===== src/rtl/html_tokenizer_pkg.sv =====
// Shared types and constants for the HTML tokenizer: token codes, tag/attribute ids,
// FSM state encoding, name-buffer geometry and small character helpers.
package html_tokenizer_pkg;

   localparam int CHAR_BITS  = 8;
   localparam int NAME_CHARS = 8;
   localparam int NAME_BITS  = NAME_CHARS * CHAR_BITS;

   typedef logic [CHAR_BITS-1:0] char_t;
   typedef logic [NAME_BITS-1:0] name_t;

   typedef enum logic [2:0] {
      TOK_NONE  = 3'd0,
      TOK_TEXT  = 3'd1,
      TOK_OPEN  = 3'd2,
      TOK_CLOSE = 3'd3,
      TOK_ATTR  = 3'd4,
      TOK_END   = 3'd5
   } token_type_e;

   typedef struct packed {
      token_type_e kind;
      logic [3:0]  tag;
      logic [3:0]  attr;
      logic [7:0]  value;
   } token_t;

   typedef enum logic [3:0] {
      S_IDLE, S_TEXT, S_TAG_OPEN, S_TAG_NAME, S_CLOSE_NAME,
      S_TAG_SPACE, S_ATTR_NAME, S_ATTR_VALUE, S_DONE
   } state_e;

   typedef enum logic {KIND_TAG, KIND_ATTR} name_kind_e;

   localparam logic [3:0] ID_UNKNOWN = 4'd0;
   localparam logic [3:0] TAG_BODY   = 4'd1;
   localparam logic [3:0] TAG_P      = 4'd2;
   localparam logic [3:0] ATTR_COLOR = 4'd1;
   localparam logic [3:0] ATTR_SIZE  = 4'd2;

   // Names are shifted in from the right, so a short name is its string zero-extended.
   localparam name_t NAME_BODY  = {32'd0, "body"};
   localparam name_t NAME_P     = {56'd0, "p"};
   localparam name_t NAME_COLOR = {24'd0, "color"};
   localparam name_t NAME_SIZE  = {32'd0, "size"};

   localparam char_t CH_NUL   = 8'h00;
   localparam char_t CH_SPACE = 8'h20;
   localparam char_t CH_SLASH = 8'h2F;
   localparam char_t CH_LT    = 8'h3C;
   localparam char_t CH_EQ    = 8'h3D;
   localparam char_t CH_GT    = 8'h3E;

   function automatic logic is_letter(char_t c);
      return (c >= "a" && c <= "z") || (c >= "A" && c <= "Z");
   endfunction

   function automatic logic is_digit(char_t c);
      return (c >= "0" && c <= "9");
   endfunction

   function automatic name_t name_push(name_t name, char_t c);
      if (name[NAME_BITS-1 -: CHAR_BITS] != '0) return name;
      return {name[NAME_BITS-CHAR_BITS-1:0], c};
   endfunction

   function automatic logic [7:0] value_push(logic [7:0] value, char_t c);
      logic [11:0] acc;
      acc = 12'(value) * 12'd10 + 12'(c - "0");
      return (acc > 12'd255) ? 8'hFF : acc[7:0];
   endfunction

endpackage


===== src/rtl/html_tokenizer_if.sv =====
// Reader/token handshake bundle; master is the environment, slave is the tokenizer.
interface html_tokenizer_if;
   import html_tokenizer_pkg::*;

   logic       state_enable;
   char_t      char;
   logic       source_finished;
   logic       token_ready;
   logic       pause;
   logic       token_valid;
   logic [2:0] token_type;
   logic [3:0] token_tag;
   logic [3:0] token_attr;
   logic [7:0] token_value;
   logic       has_finished;

   modport master (
      output state_enable, char, source_finished, token_ready,
      input  pause, token_valid, token_type, token_tag, token_attr, token_value, has_finished
   );

   modport slave (
      input  state_enable, char, source_finished, token_ready,
      output pause, token_valid, token_type, token_tag, token_attr, token_value, has_finished
   );

endinterface


===== src/rtl/html_name_lookup.sv =====
// Combinational name-buffer to id matcher; KIND selects the tag or attribute table.
module html_name_lookup
   import html_tokenizer_pkg::*;
#(
   parameter name_kind_e KIND = KIND_TAG
)(
   input  name_t      name,
   output logic [3:0] id
);

   // NOTE: assign every always_comb output a default first so no path infers a latch.
   always_comb begin
      id = ID_UNKNOWN;
      if (KIND == KIND_TAG) begin
         if (name == NAME_BODY)   id = TAG_BODY;
         else if (name == NAME_P) id = TAG_P;
      end else begin
         if (name == NAME_COLOR)     id = ATTR_COLOR;
         else if (name == NAME_SIZE) id = ATTR_SIZE;
      end
   end

endmodule


===== src/rtl/html_tokenizer.sv =====
// Streaming HTML tokenizer: consumes one pending reader char at a time and presents
// OPEN/CLOSE/ATTR/TEXT/END tokens on a valid/ready output, pausing the reader meanwhile.
module html_tokenizer
   import html_tokenizer_pkg::*;
(
   input logic            clock,
   input logic            resetn,
   html_tokenizer_if.slave bus
);

   state_e     state, state_next, recover_state;
   name_t      name_q, name_next;
   logic [7:0] value_q, value_next;
   logic       char_pending, pending_next;
   logic       tok_valid_q, tok_valid_next;
   token_t     tok_q, tok_next, emit_tok;
   logic       emit;
   logic       pause_q;
   logic       finished_q, finished_next;
   logic [3:0] tag_id, attr_id;
   char_t      c;
   logic       advance, slot_free, consume, source_end;

   html_name_lookup #(.KIND(KIND_TAG))  u_tag_lookup  (.name(name_q), .id(tag_id));
   html_name_lookup #(.KIND(KIND_ATTR)) u_attr_lookup (.name(name_q), .id(attr_id));

   assign c          = bus.char;
   assign advance    = bus.state_enable & ~pause_q & ~bus.source_finished;
   assign slot_free  = ~tok_valid_q | bus.token_ready;
   assign consume    = bus.state_enable & char_pending & slot_free;
   assign source_end = bus.state_enable & bus.source_finished & ~char_pending
                       & slot_free & (state != S_DONE);
   // A stray '<' inside a tag is re-read as the start of a fresh tag.
   assign recover_state = (c == CH_LT) ? S_TAG_OPEN : S_TEXT;

   always_comb begin
      state_next = state;
      name_next  = name_q;
      value_next = value_q;
      emit       = 1'b0;
      emit_tok   = '0;
      if (consume && state != S_DONE) begin
         if (c == CH_NUL) begin
            emit          = 1'b1;
            emit_tok.kind = TOK_END;
            state_next    = S_DONE;
         end else begin
            case (state)
               S_IDLE, S_TEXT: begin
                  if (c == CH_LT) begin
                     state_next = S_TAG_OPEN;
                  end else begin
                     state_next     = S_TEXT;
                     emit           = 1'b1;
                     emit_tok.kind  = TOK_TEXT;
                     emit_tok.value = c;
                  end
               end
               S_TAG_OPEN: begin
                  if (c == CH_SLASH) begin
                     state_next = S_CLOSE_NAME;
                     name_next  = '0;
                  end else if (is_letter(c)) begin
                     state_next = S_TAG_NAME;
                     name_next  = name_push('0, c);
                  end else begin
                     state_next = recover_state;
                  end
               end
               S_TAG_NAME, S_CLOSE_NAME: begin
                  if (is_letter(c) || is_digit(c)) begin
                     name_next = name_push(name_q, c);
                  end else if (c == CH_GT || (c == CH_SPACE && state == S_TAG_NAME)) begin
                     state_next    = (c == CH_GT) ? S_TEXT : S_TAG_SPACE;
                     emit          = 1'b1;
                     emit_tok.kind = (state == S_TAG_NAME) ? TOK_OPEN : TOK_CLOSE;
                     emit_tok.tag  = tag_id;
                  end else begin
                     state_next = recover_state;
                  end
               end
               S_TAG_SPACE: begin
                  if (is_letter(c)) begin
                     state_next = S_ATTR_NAME;
                     name_next  = name_push('0, c);
                  end else if (c == CH_GT) begin
                     state_next = S_TEXT;
                  end else if (c != CH_SPACE) begin
                     state_next = recover_state;
                  end
               end
               S_ATTR_NAME: begin
                  if (is_letter(c)) begin
                     name_next = name_push(name_q, c);
                  end else if (c == CH_EQ) begin
                     state_next = S_ATTR_VALUE;
                     value_next = '0;
                  end else begin
                     state_next = recover_state;
                  end
               end
               S_ATTR_VALUE: begin
                  if (is_digit(c)) begin
                     value_next = value_push(value_q, c);
                  end else if (c == CH_SPACE || c == CH_GT) begin
                     state_next     = (c == CH_GT) ? S_TEXT : S_TAG_SPACE;
                     emit           = 1'b1;
                     emit_tok.kind  = TOK_ATTR;
                     emit_tok.attr  = attr_id;
                     emit_tok.value = value_q;
                  end else begin
                     state_next = recover_state;
                  end
               end
               default: state_next = recover_state;
            endcase
         end
      end else if (source_end) begin
         emit          = 1'b1;
         emit_tok.kind = TOK_END;
         state_next    = S_DONE;
      end
   end

   always_comb begin
      tok_valid_next = tok_valid_q;
      tok_next       = tok_q;
      if (emit) begin
         tok_valid_next = 1'b1;
         tok_next       = emit_tok;
      end else if (bus.token_ready) begin
         tok_valid_next = 1'b0;
      end
      pending_next  = advance | (char_pending & ~consume);
      finished_next = finished_q | ((state == S_DONE) & tok_valid_q & bus.token_ready);
   end

   // NOTE: state registers use non-blocking assignments so every flop samples pre-edge values.
   always_ff @(posedge clock or negedge resetn) begin
      if (!resetn) begin
         state        <= S_IDLE;
         name_q       <= '0;
         value_q      <= '0;
         char_pending <= 1'b0;
         tok_valid_q  <= 1'b0;
         tok_q        <= '0;
         pause_q      <= 1'b0;
         finished_q   <= 1'b0;
      end else if (!bus.state_enable) begin
         state        <= S_IDLE;
         name_q       <= '0;
         value_q      <= '0;
         char_pending <= 1'b0;
         tok_valid_q  <= 1'b0;
         tok_q        <= '0;
         pause_q      <= 1'b0;
         finished_q   <= 1'b0;
      end else begin
         state        <= state_next;
         name_q       <= name_next;
         value_q      <= value_next;
         char_pending <= pending_next;
         tok_valid_q  <= tok_valid_next;
         tok_q        <= tok_next;
         pause_q      <= tok_valid_next;
         finished_q   <= finished_next;
      end
   end

   assign bus.pause        = pause_q;
   assign bus.token_valid  = tok_valid_q;
   assign bus.token_type   = tok_q.kind;
   assign bus.token_tag    = tok_q.tag;
   assign bus.token_attr   = tok_q.attr;
   assign bus.token_value  = tok_q.value;
   assign bus.has_finished = finished_q;

endmodule


===== src/flat_wrapper.sv =====
// flat-port wrapper written by rule: the top's interface ports become plain ports
module html_tokenizer_flat import html_tokenizer_pkg::*;
  (clock, resetn, bus_state_enable, bus_char, bus_source_finished, bus_token_ready, bus_pause, bus_token_valid, bus_token_type, bus_token_tag, bus_token_attr, bus_token_value, bus_has_finished);
  html_tokenizer_if bus_i ();
  input logic clock;
  input logic resetn;
  input wire logic [$bits(bus_i.state_enable)-1:0] bus_state_enable;
  input wire logic [$bits(bus_i.char)-1:0] bus_char;
  input wire logic [$bits(bus_i.source_finished)-1:0] bus_source_finished;
  input wire logic [$bits(bus_i.token_ready)-1:0] bus_token_ready;
  output wire logic [$bits(bus_i.pause)-1:0] bus_pause;
  output wire logic [$bits(bus_i.token_valid)-1:0] bus_token_valid;
  output wire logic [$bits(bus_i.token_type)-1:0] bus_token_type;
  output wire logic [$bits(bus_i.token_tag)-1:0] bus_token_tag;
  output wire logic [$bits(bus_i.token_attr)-1:0] bus_token_attr;
  output wire logic [$bits(bus_i.token_value)-1:0] bus_token_value;
  output wire logic [$bits(bus_i.has_finished)-1:0] bus_has_finished;
  assign bus_i.state_enable = bus_state_enable;
  assign bus_i.char = bus_char;
  assign bus_i.source_finished = bus_source_finished;
  assign bus_i.token_ready = bus_token_ready;
  assign bus_pause = bus_i.pause;
  assign bus_token_valid = bus_i.token_valid;
  assign bus_token_type = bus_i.token_type;
  assign bus_token_tag = bus_i.token_tag;
  assign bus_token_attr = bus_i.token_attr;
  assign bus_token_value = bus_i.token_value;
  assign bus_has_finished = bus_i.has_finished;
  html_tokenizer u_core (.clock(clock), .resetn(resetn), .bus(bus_i));
endmodule

===== config.mk =====
export PLATFORM = asap7
export DESIGN_NAME = html_tokenizer_flat
export DESIGN_NICKNAME = d
export VERILOG_FILES = /design/src/rtl/html_tokenizer_pkg.sv /design/src/rtl/html_tokenizer_if.sv /design/src/rtl/html_name_lookup.sv /design/src/rtl/html_tokenizer.sv /design/src/flat_wrapper.sv
export SDC_FILE = /design/constraint.sdc
export NUM_CORES = 1
export LEC_CHECK = 0
export BUFFER_PORTS_ARGS = -buffer_cell BUFx4_ASAP7_75t_R
export CAP_MARGIN = 25
export CORE_ASPECT_RATIO = 2
export CORE_UTILIZATION = 50
export CORNER = BC
export DETAILED_ROUTE_END_ITERATION = 10
export PLACE_DENSITY = 0.7
export SYNTH_ARGS = -nofsm -noshare
export SYNTH_HDL_FRONTEND = slang
export SYNTH_SLANG_ARGS = --single-unit

===== constraint.sdc =====
# times in ps, capacitances in fF
create_clock -name clock -period 680 [get_ports clock]
set_input_delay 34 -clock clock [delete_from_list [all_inputs] [get_ports clock]]
set_output_delay 34 -clock clock [all_outputs]
set_load 5 [all_outputs]

### Word-level counts from Yosys, hierarchy flattened

Cells that the tools add are included.

| operators by class | value |
|---|---|
| add/subtract/negate cells | 2 |
| $mul | 1 |
| $lt $le $gt $ge | 7 |
| eq/ne operators | 35 |
| mux-type cells | 84 |
| bitwise logic cells | 18 |
| reduce and logical (&&, ||, !) cells | 17 |

Operators with widths:

| cell | number |
|---|---|
| 64-bit two-way mux | 10 |
| 64-bit case mux with 4 select lines | 1 |
| 64-bit by 31-bit == test with 1-bit output (second input constant) | 2 |
| 64-bit by 39-bit == test with 1-bit output (second input constant) | 1 |
| 64-bit by 7-bit == test with 1-bit output (second input constant) | 1 |
| 8-bit two-way mux | 8 |
| 4-bit two-way mux | 15 |
| 8-bit by 6-bit == test with 1-bit output (second input constant) | 5 |
| 19-bit two-way mux | 2 |
| 16-bit two-way mux | 2 |
| 8-bit case mux with 2 select lines | 2 |
| 1-bit two-way mux | 24 |
| 3-bit two-way mux | 7 |
| 4-bit case mux with 5 select lines | 1 |
| 4-bit by 3-bit == test with 1-bit output (second input constant) | 4 |
| 8-bit by 7-bit greater-or-equal comparator with 1-bit output (second input constant) | 2 |
| 8-bit by 7-bit <= comparator with 1-bit output (second input constant) | 2 |
| 5-bit != test (second input constant) | 3 |
| 7-bit two-way mux | 2 |
| 12-bit adder | 1 |
| 12-bit by 8-bit > comparator with 1-bit output (second input constant) | 1 |
| 12-bit two-way mux | 1 |
| 2-bit two-way mux | 6 |
| 3-bit by 2-bit != test with 1-bit output (second input constant) | 4 |
| other kinds (29) | 57 |

| word-level totals | value |
|---|---|
| register bits after elaboration | 98 |
| input bits | 13 |

### Logic depth before layout (Yosys ltp)

Gate-level depths: netlist of the first run.

| logic depth | value |
|---|---|
| depth in word-level cells | 14 |
| depth in mapped cells | 15 |

### By module

Synthesis of the first run repeated with hierarchy kept, for this count alone.

| second synthesis, totals | value |
|---|---|
| cells, all modules | 702 |
| area, all modules | 92.685 sq um |

Modules (own cells, without submodules):

| module | times used | cells each | area each (sq um) | seq. area each (sq um) |
|---|---|---|---|---|
| html_tokenizer | 1 | 628 | 85.978 | 37.150 |
| html_name_lookup at u_core.u_attr_lookup | 1 | 42 | 3.572 | 0.000 |
| html_name_lookup at u_core.u_tag_lookup | 1 | 32 | 3.135 | 0.000 |

### Least setup slack after synthesis of the first run

Ideal clock, no wire load.

| path | value |
|---|---|
| kind | register to register |
| start | reg u_core.value_q[1] |
| end | reg u_core.value_q[1] |
| library setup time | 5.4 ps |
| data arrival time | 381.5 ps |
| path slack | 293.1 ps |
| cell stages (with the launch flop) | 15 |
| path buffers | 1 |
| clock period less this slack | 386.9 ps |
| cell sequence | DFFASRHQNx1 > BUFx4f > XNOR2x2 > OR2x2 > INVx1 > FAx1 > FAx1 > INVx1 > OR2x2 > AO32x2 > NAND2x2 > AOI211x1 > OR4x1 > OR4x2 > OA22x2 |

| between the ends | value |
|---|---|
| cells in the longest elaborated chain, start to end | 9 |

RTL lines:

| what | line | text |
|---|---|---|
| start: declaration | html_tokenizer.sv:13 | `logic [7:0] value_q, value_next;` |
| start signal: assignment | html_tokenizer.sv:161 | `value_q <= value_next;` |
| 8-bit by 3-bit multiplier with 11-bit output | html_tokenizer_pkg.sv:69 | `acc = 12'(value) * 12'd10 + 12'(c - "0");` |
| 12-bit adder | html_tokenizer_pkg.sv:69 |  |
| 12-bit by 8-bit > comparator with 1-bit output | html_tokenizer_pkg.sv:70 | `return (acc > 12'd255) ? 8'hFF : acc[7:0];` |
| 8-bit two-way mux | html_tokenizer_pkg.sv:70 |  |
| 8-bit two-way mux | html_tokenizer.sv:103 | `if (is_digit(c)) begin` |
| 8-bit case mux with 2 select lines | html_tokenizer.sv:48 | `case (state)` |
| 8-bit two-way mux | html_tokenizer.sv:43 | `if (c == CH_NUL) begin` |
| 8-bit two-way mux | html_tokenizer.sv:42 | `if (consume && state != S_DONE) begin` |
| 8-bit two-way mux | html_tokenizer.sv:149 | `end else if (!bus.state_enable) begin` |

Every way passes these cells. The select of a mux whose other input is x is not followed.
A chain may end at the register's enable or synchronous reset.

### Final worst setup path of the first run

| path | value |
|---|---|
| start | reg u_core.value_q[3] |
| end | reg u_core.value_q[6] |

| between the ends | value |
|---|---|
| cells in the longest elaborated chain, start to end | 9 |

RTL lines:

| what | line |
|---|---|
| 8-bit by 3-bit multiplier with 11-bit output * | html_tokenizer_pkg.sv:69 |
| 12-bit adder * | html_tokenizer_pkg.sv:69 |
| 12-bit by 8-bit > comparator with 1-bit output | html_tokenizer_pkg.sv:70 |
| 8-bit two-way mux * | html_tokenizer_pkg.sv:70 |
| 8-bit two-way mux * | html_tokenizer.sv:103 |
| 8-bit case mux with 2 select lines * | html_tokenizer.sv:48 |
| 8-bit two-way mux * | html_tokenizer.sv:43 |
| 8-bit two-way mux * | html_tokenizer.sv:42 |
| 8-bit two-way mux * | html_tokenizer.sv:149 |

Mark *: on every way between the ends. The rest lies on a longest branch, timed or not. The select of a mux whose other input is x is not followed.

==> results of run 1 <==
-- metrics by stage --
stage / std cells / hold slack (ps) / util / setup WS [ps]
floorplan: 670 / 17.1 / - / 293
global placement: 796 / 37.9 / 0.554 / 243
detailed placement: 797 / 38.8 / 0.555 / 238
CTS: 813 / 4.34 / 0.566 / 235
global route: 814 / 2.75 / 0.568 / 220
finish: 814 / 6.84 / 0.568 / 228
-- logic make-up (layout without fill, tap and decap cells) --
group                      count (synthesis)  in the layout  synth area share
other                                      2             98           0.00102
AOI/OAI and AO/OA                        169            169             0.257
and+or+nand+nor                          167            167             0.186
buffers and inverters                    107            115            0.0752
DFF                                       94             94             0.414
xor gates and xnor gates                  26             26            0.0491
adders and majority gates                  9              9            0.0180
-- routing by layer --
layer,up-vias,global-route usage,wire [um]
M7,-,0,0
M6,0,0,0
M5,0,0.0373,84
M4,59,0.0166,101
M3,334,0.260,1210
M2,3501,0.168,500
M1,2183,-,-
-- final cells by class --
cell class	count	share of cell area
multi-input combinational	371	0.456
sequential	94	0.370
tie	98	0.0445
tap	136	0.0412
timing repair buffer	33	0.0394
inverter	66	0.0300
clock buffer	13	0.0159
clock inverter	3	0.00303
-- worst reg2reg max path: stages (launching register included) --
cell,delay [ps]
DFFASRHQNx1,86
XNOR2x2,39
OR2x2,17
INVx1,10
FAx1,70
FAx1,32
INVx1,20
AO211x2,19
AO32x2,33
NAND2x2,16
AOI211x1,17
OR4x1,28
OR4x2,37
OA22x2,24
-- cells in the mapped netlist (15+ instances only) --
cell type and n:
DFFASRHQNx1 94, INVx1 66, OAI22x1 63, BUFx2 24, NOR2x1 22, NAND2x1 21
AO21x1 20, OR3x1 20, AND3x1 19, OR4x1 19, AND4x1 18, AO32x1 16
XNOR2x2 15
-- flip-flops by register name, summed over array words and instances (netlist names) --
| register | cells |
|---|---|
| u_core.value_q | 8 |
| u_core.name_q | 64 |
| u_core.bus.token_tag | 2 |
| u_core.bus.token_attr | 2 |
| u_core.char_pending | 1 |
| u_core.bus.pause | 1 |
| u_core.bus.token_value | 8 |
| u_core.state | 4 |
| u_core.bus.token_type | 3 |
| u_core.bus.has_finished | 1 |
-- report_power, final --
| group | switching, mW | total, mW | internal, mW |
|---|---|---|---|
| combinational | 0.0422 | 0.0642 | 0.0219 |
| clock | 0.0719 | 0.130 | 0.0585 |
| sequential | 0.00316 | 0.122 | 0.119 |
| total | 0.117 | 0.316 | 0.199 |
-- worst max-delay path by stage --
stage,from,endpoint,slack (ps)
6_report,u_core.value_q[3],u_core.value_q[6],228
5_1_grt,u_core.value_q[3],u_core.value_q[6],220
4_1_cts,u_core.value_q[3],u_core.value_q[6],235
3_5_place_dp,u_core.value_q[3],u_core.value_q[2],238
3_3_place_gp,u_core.value_q[3],u_core.value_q[3],243
2_1_floorplan,u_core.value_q[1],u_core.value_q[1],293
==> qor.csv, run 1 <==
stage,metric,value,unit
route,vias,6077,
timing,finalSetupTns,0,ps
grt,grt_overflow,0,
cts,numCtsBuffers,9,
logic_synthesis,syn_area,86.1,sq um
logic_synthesis,synth_top_area_frac,0.414,
cells_and_area,fillCellCount,875,
power_and_ir_drop,power_density,3290,nW/um^2
worst_setup_path,startpoint_type,flop,
floorplanning,core_area,170,sq um
worst_hold_path,hold_class,in -> reg,
timing,slew_viol_final,0,
logic_synthesis,synthCells,574,
logic_synthesis,ys.flop_type,DFFASRHQNx1,
route,totalWireLength,1900,um
logic_synthesis,ys_types,48,
worst_setup_path,worst-path-stages,13,
cts,cts-hold-fix-buffers,0,
route,first_iter_violations,178,
grt,grt_pass1_wl,2970,um
logic_synthesis,synthTopCellsByArea,"DFFASRHQNx1, OAI22x1, INVx1",
cells_and_area,finalInstanceArea,96.3,sq um
worst_setup_path,critPathMaxFanout,13,
worst_setup_path,cp.required,726,ps
route,route.antenna.remaining_nets,0,
logic_synthesis,ys_seq_area_frac,0.414,
timing,slew_headroom,0.343,
timing,period_minus_slack,452,ps
route,first_pass_iters,4,
worst_hold_path,hp-start,bus_token_ready,
route,viasPerCell,7.47,
timing,maxClockFrequency,2.21,GHz
timing,post-route-period-util,0.664,
worst_setup_path,cp_slowest_cell,DFFASRHQNx1,
floorplanning,rows,68,
cts,path_clk_slew,21,ps
placed_design,gp_congestion,0.587,
timing,timing_hold_violations_final,0,
timing,setup_violations,0,
cts,ctsResizeCount,0,
timing,skew,3.49,ps
cells_and_area,final_net_count,691,
floorplanning,die_x,11.3,um
worst_hold_path,hold_path_depth,3,
cells_and_area,num_antenna_cells,0,
cts,cts_tree,built,
cells_and_area,drive_gt1_frac,0.206,
cells_and_area,regArea,35.6,sq um
floorplanning,die_area,232,sq um
floorplanning,die_h,20.6,um
placed_design,dp_hpwl,1470,um
cts,h-tree-depth,3,
worst_setup_path,reg2reg_depth,13,
outcome,status,"complete, no violations",
cells_and_area,layout_common_cells,"DFFASRHQNx1, TIEHIx1, INVx1, OAI22x1, BUFx4",
cells_and_area,syn_to_final_growth,11.9,%
worst_setup_path,cp_cell_sequence,XNOR2x2 > OR2x2 > INVx1 > FAx1 > FAx1 > INVx1 > AO211x2 > AO32x2 > NAND2x2 > AOI211x1 > OR4x1 > OR4x2 > OA22x2,
grt,grt_pass1_vias,5812,
worst_setup_path,arrival,497,ps
grt,grt_max_degree,95,
worst_setup_path,cp_top_family,adder cells,
cts,cts_num_sinks,94,
timing,worstMarginPinSlew,210,ps
worst_hold_path,hold_end,u_core.bus.pause,
worst_setup_path,worstSetupPathType,reg -> reg,
cts,insertion_delay,49,ps
placed_design,io_buffers,30,
job,max_cap_viol_count,0,
logic_synthesis,async_reset_ff_frac,1.00,
power_and_ir_drop,power,0.316,mW
worst_setup_path,rr_startpoint,u_core.value_q[3],
route,wl_per_cell,2.33,um
grt,grt_usage,0.102,
route,drc,0,
floorplanning,start_util,0.508,
power_and_ir_drop,vdd_drop_max,0.00157,V
worst_setup_path,path_buf_inv,2,
logic_synthesis,yosys.area.top_type,DFFASRHQNx1,
placed_design,postPlaceCellArea,94.2,sq um
logic_synthesis,ys_ff_latch,94,
cts,postCtsSetupBuffers,0,
worst_setup_path,max_stage_delay,86,ps
logic_synthesis,yosysWarnings,1,
timing,rsz0062_at_grt,no,
power_and_ir_drop,leakagePower,45.2,nW
cells_and_area,multi_input_area,43.9,sq um
floorplanning,pin_count,35,
cts,cts_buffer_depth,2,
worst_setup_path,critPathCaptureType,flop,
worst_setup_path,worstReg2RegEnd,u_core.value_q[6],
worst_setup_path,r2r_setup_slack,228,ps
cts,ctsRootBufferMaster,BUFx4,
logic_synthesis,synth.avg_cell_area,0.150,sq um
Power figures use the tool's default switching activity.
==> inputs of run 2 (changes only) <==
Settings changed: PLACE_DENSITY 0.7 to 0.73.
Clock period 680 ps to 370 ps, I/O delays scaled along.
==> run 2 against run 1 <==
  * The flow now finishes with violations (negative hold slack)
  * Combinational power is 92% higher
  * Critical path depth stayed put
  * Core utilization is 1.8 points higher
  * Setup slack worse by 220 ps
  * Global-route usage is 0.17 points higher
  * Non-clock buffer count is 34 higher
  * Sequential cell count stayed put
  * Via count is 1.7% higher
  * First-iteration DRC count is 0.56% lower
  * Maximum frequency is 24% higher
  * Largest cell class unchanged
  * Largest power group unchanged
==> qor.csv, run 2 (synthesis gave the netlist of run 1 again) <==
stage,metric,value,unit
power_and_ir_drop,leakagePower,48.2,nW
job,max_cap_viol_count,0,
floorplanning,rows,68,
placed_design,dp_hpwl,1510,um
floorplanning,die_h,20.6,um
worst_setup_path,worstSetupPathType,reg -> reg,
timing,skew,4.73,ps
route,totalWireLength,1930,um
cts,ctsResizeCount,0,
cells_and_area,drive_gt1_frac,0.246,
grt,grt_pass1_vias,5997,
floorplanning,die_area,232,sq um
cts,path_clk_slew,25,ps
timing,hold_ws,-9.48,ps
route,first_pass_iters,4,
timing,period_minus_slack,366,ps
timing,setup_violations,0,
worst_hold_path,hold_class,in -> async,
cells_and_area,syn_to_final_growth,15.4,%
worst_setup_path,critPathCaptureType,flop,
power_and_ir_drop,vdd_drop_max,0.00237,V
cts,numCtsBuffers,9,
worst_setup_path,startpoint_type,flop,
floorplanning,core_area,170,sq um
cells_and_area,final_net_count,725,
floorplanning,start_util,0.508,
timing,finalSetupTns,0,ps
cells_and_area,regArea,35.6,sq um
timing,slew_viol_final,0,
worst_setup_path,cp_cell_sequence,BUFx3 > XOR2x2 > FAx1 > BUFx3 > XOR2x1 > AND3x1 > OR2x2 > OA22x2 > AOI221x1 > AO21x2 > XOR2x1 > OR4x2 > OA22x2,
cts,cts_tree,built,
cells_and_area,fillCellCount,882,
route,wl_per_cell,2.27,um
placed_design,io_buffers,30,
route,first_iter_violations,177,
cells_and_area,num_antenna_cells,0,
worst_setup_path,max_stage_delay,45,ps
floorplanning,die_x,11.3,um
placed_design,pre_cts_ws,-7.23,ps
placed_design,gp_congestion,0.568,
cts,ctsRootBufferMaster,BUFx4,
cells_and_area,largest_register,u_core.name_q,
timing,slew_headroom,0.218,
cts,cts_num_sinks,94,
route,viasPerCell,7.29,
cells_and_area,layout_common_cells,"DFFASRHQNx1, TIEHIx1, INVx1, OAI22x1, BUFx4",
route,topRoutingLayerUsed,M5,
route,dr_wl_m3,1250,um
timing,maxClockFrequency,2.73,GHz
timing,timing_hold_violations_final,7,
cts,cts_buffer_depth,2,
timing,fin_ws,4.32,ps
route,m2_length,516,um
grt,grt_pass1_wl,3040,um
cells_and_area,multi_input_area,43.9,sq um
worst_setup_path,cp_slowest_cell,DFFASRHQNx1,
cts,h-tree-depth,3,
cells_and_area,largest_reg_flops,64,
worst_setup_path,path_buf_inv,2,
outcome,failed_checks,negative hold slack,
grt,grt_max_degree,95,
route,route.antenna.remaining_nets,0,
grt,grt_overflow,0,
worst_setup_path,cp_top_family,compound AO/OA/AOI/OAI gates,
floorplanning,pin_count,35,
timing,worstMarginPinSlew,250,ps
cells_and_area,final_util,0.586,
power_and_ir_drop,power,0.576,mW
worst_setup_path,arrival,412,ps
route,vias,6179,
timing,post-route-period-util,0.988,
route,drc,0,
cts,insertion_delay,51,ps
outcome,status,"complete, but fails checks",
grt,grt_usage,0.104,
route,wl_m4,94,um
power_and_ir_drop,power_density,5800,nW/um^2
worst_setup_path,critPathMaxFanout,11,
worst_setup_path,cp.required,416,ps
run 2: stage by stage:
| stage | area (sq um) | instances |
|---|---|---|
| after global routing | 99.3 | 848 |
| after global placement | 95.6 | 814 |
| after detailed placement | 95.6 | 814 |
| after CTS | 99.0 | 845 |
| after floorplan | 90.3 | 670 |
| final | 99.3 | 848 |
run 2: worst register-to-register path: stages (launching register included):
cell	delay, ps
DFFASRHQNx1	45
BUFx3	24
XOR2x2	28
FAx1	26
BUFx3	21
XOR2x1	18
AND3x1	24
OR2x2	20
OA22x2	19
AOI221x1	19
AO21x2	34
XOR2x1	21
OR4x2	40
OA22x2	23
run 2: where the power goes:
part,internal [mW],switching (mW),total [mW],leakage [nW]
sequential,0.218,0.00420,0.222,9.40
clock,0.0765,0.153,0.230,1.33
combinational,0.0431,0.0803,0.123,37.4
total,0.338,0.238,0.576,48.2
run 2: timing repair:
item	4_1_cts	5_1_grt
hold buffers	13	0
pin swaps	1	5
endpoints found under the hold margin	17	0
endpoints found under the setup margin	7	7
setup buffers	2	3
run 2: worst paths after layout:
check	from	endpoint	slack, ps	depth (start not counted)
worst max-delay path	u_core.value_q[2]	u_core.value_q[6]	4	13
worst min-delay path	resetn	u_core.name_q[46]	-9	2
worst max register to register	u_core.value_q[2]	u_core.value_q[6]	4	13
worst min register to register	u_core.name_q[57]	u_core.name_q[57]	39	1
max in group asynchronous	resetn	u_core.state[1]	297	2
min in group clock	bus_token_ready	u_core.bus.pause	2	4
run 2: cell type report:
| cell class | instances | area share |
|---|---|---|
| Multi-Input combinational cell | 371 | 0.442 |
| Clock inverter | 7 | 0.0138 |
| Inverter | 66 | 0.0292 |
| Clock buffer | 9 | 0.00925 |
| Timing Repair Buffer | 67 | 0.0639 |
| Tap cell | 136 | 0.0399 |
| Sequential cell | 94 | 0.359 |
| Tie cell | 98 | 0.0432 |
run 2: routing by layer:
layer | vias up | GRT usage
M3 | 340 | 0.267
M1 | 2248 | -
M4 | 50 | 0.0152
M5 | 0 | 0.0299
M6 | 0 | 0
M7 | - | 0
M2 | 3541 | 0.177
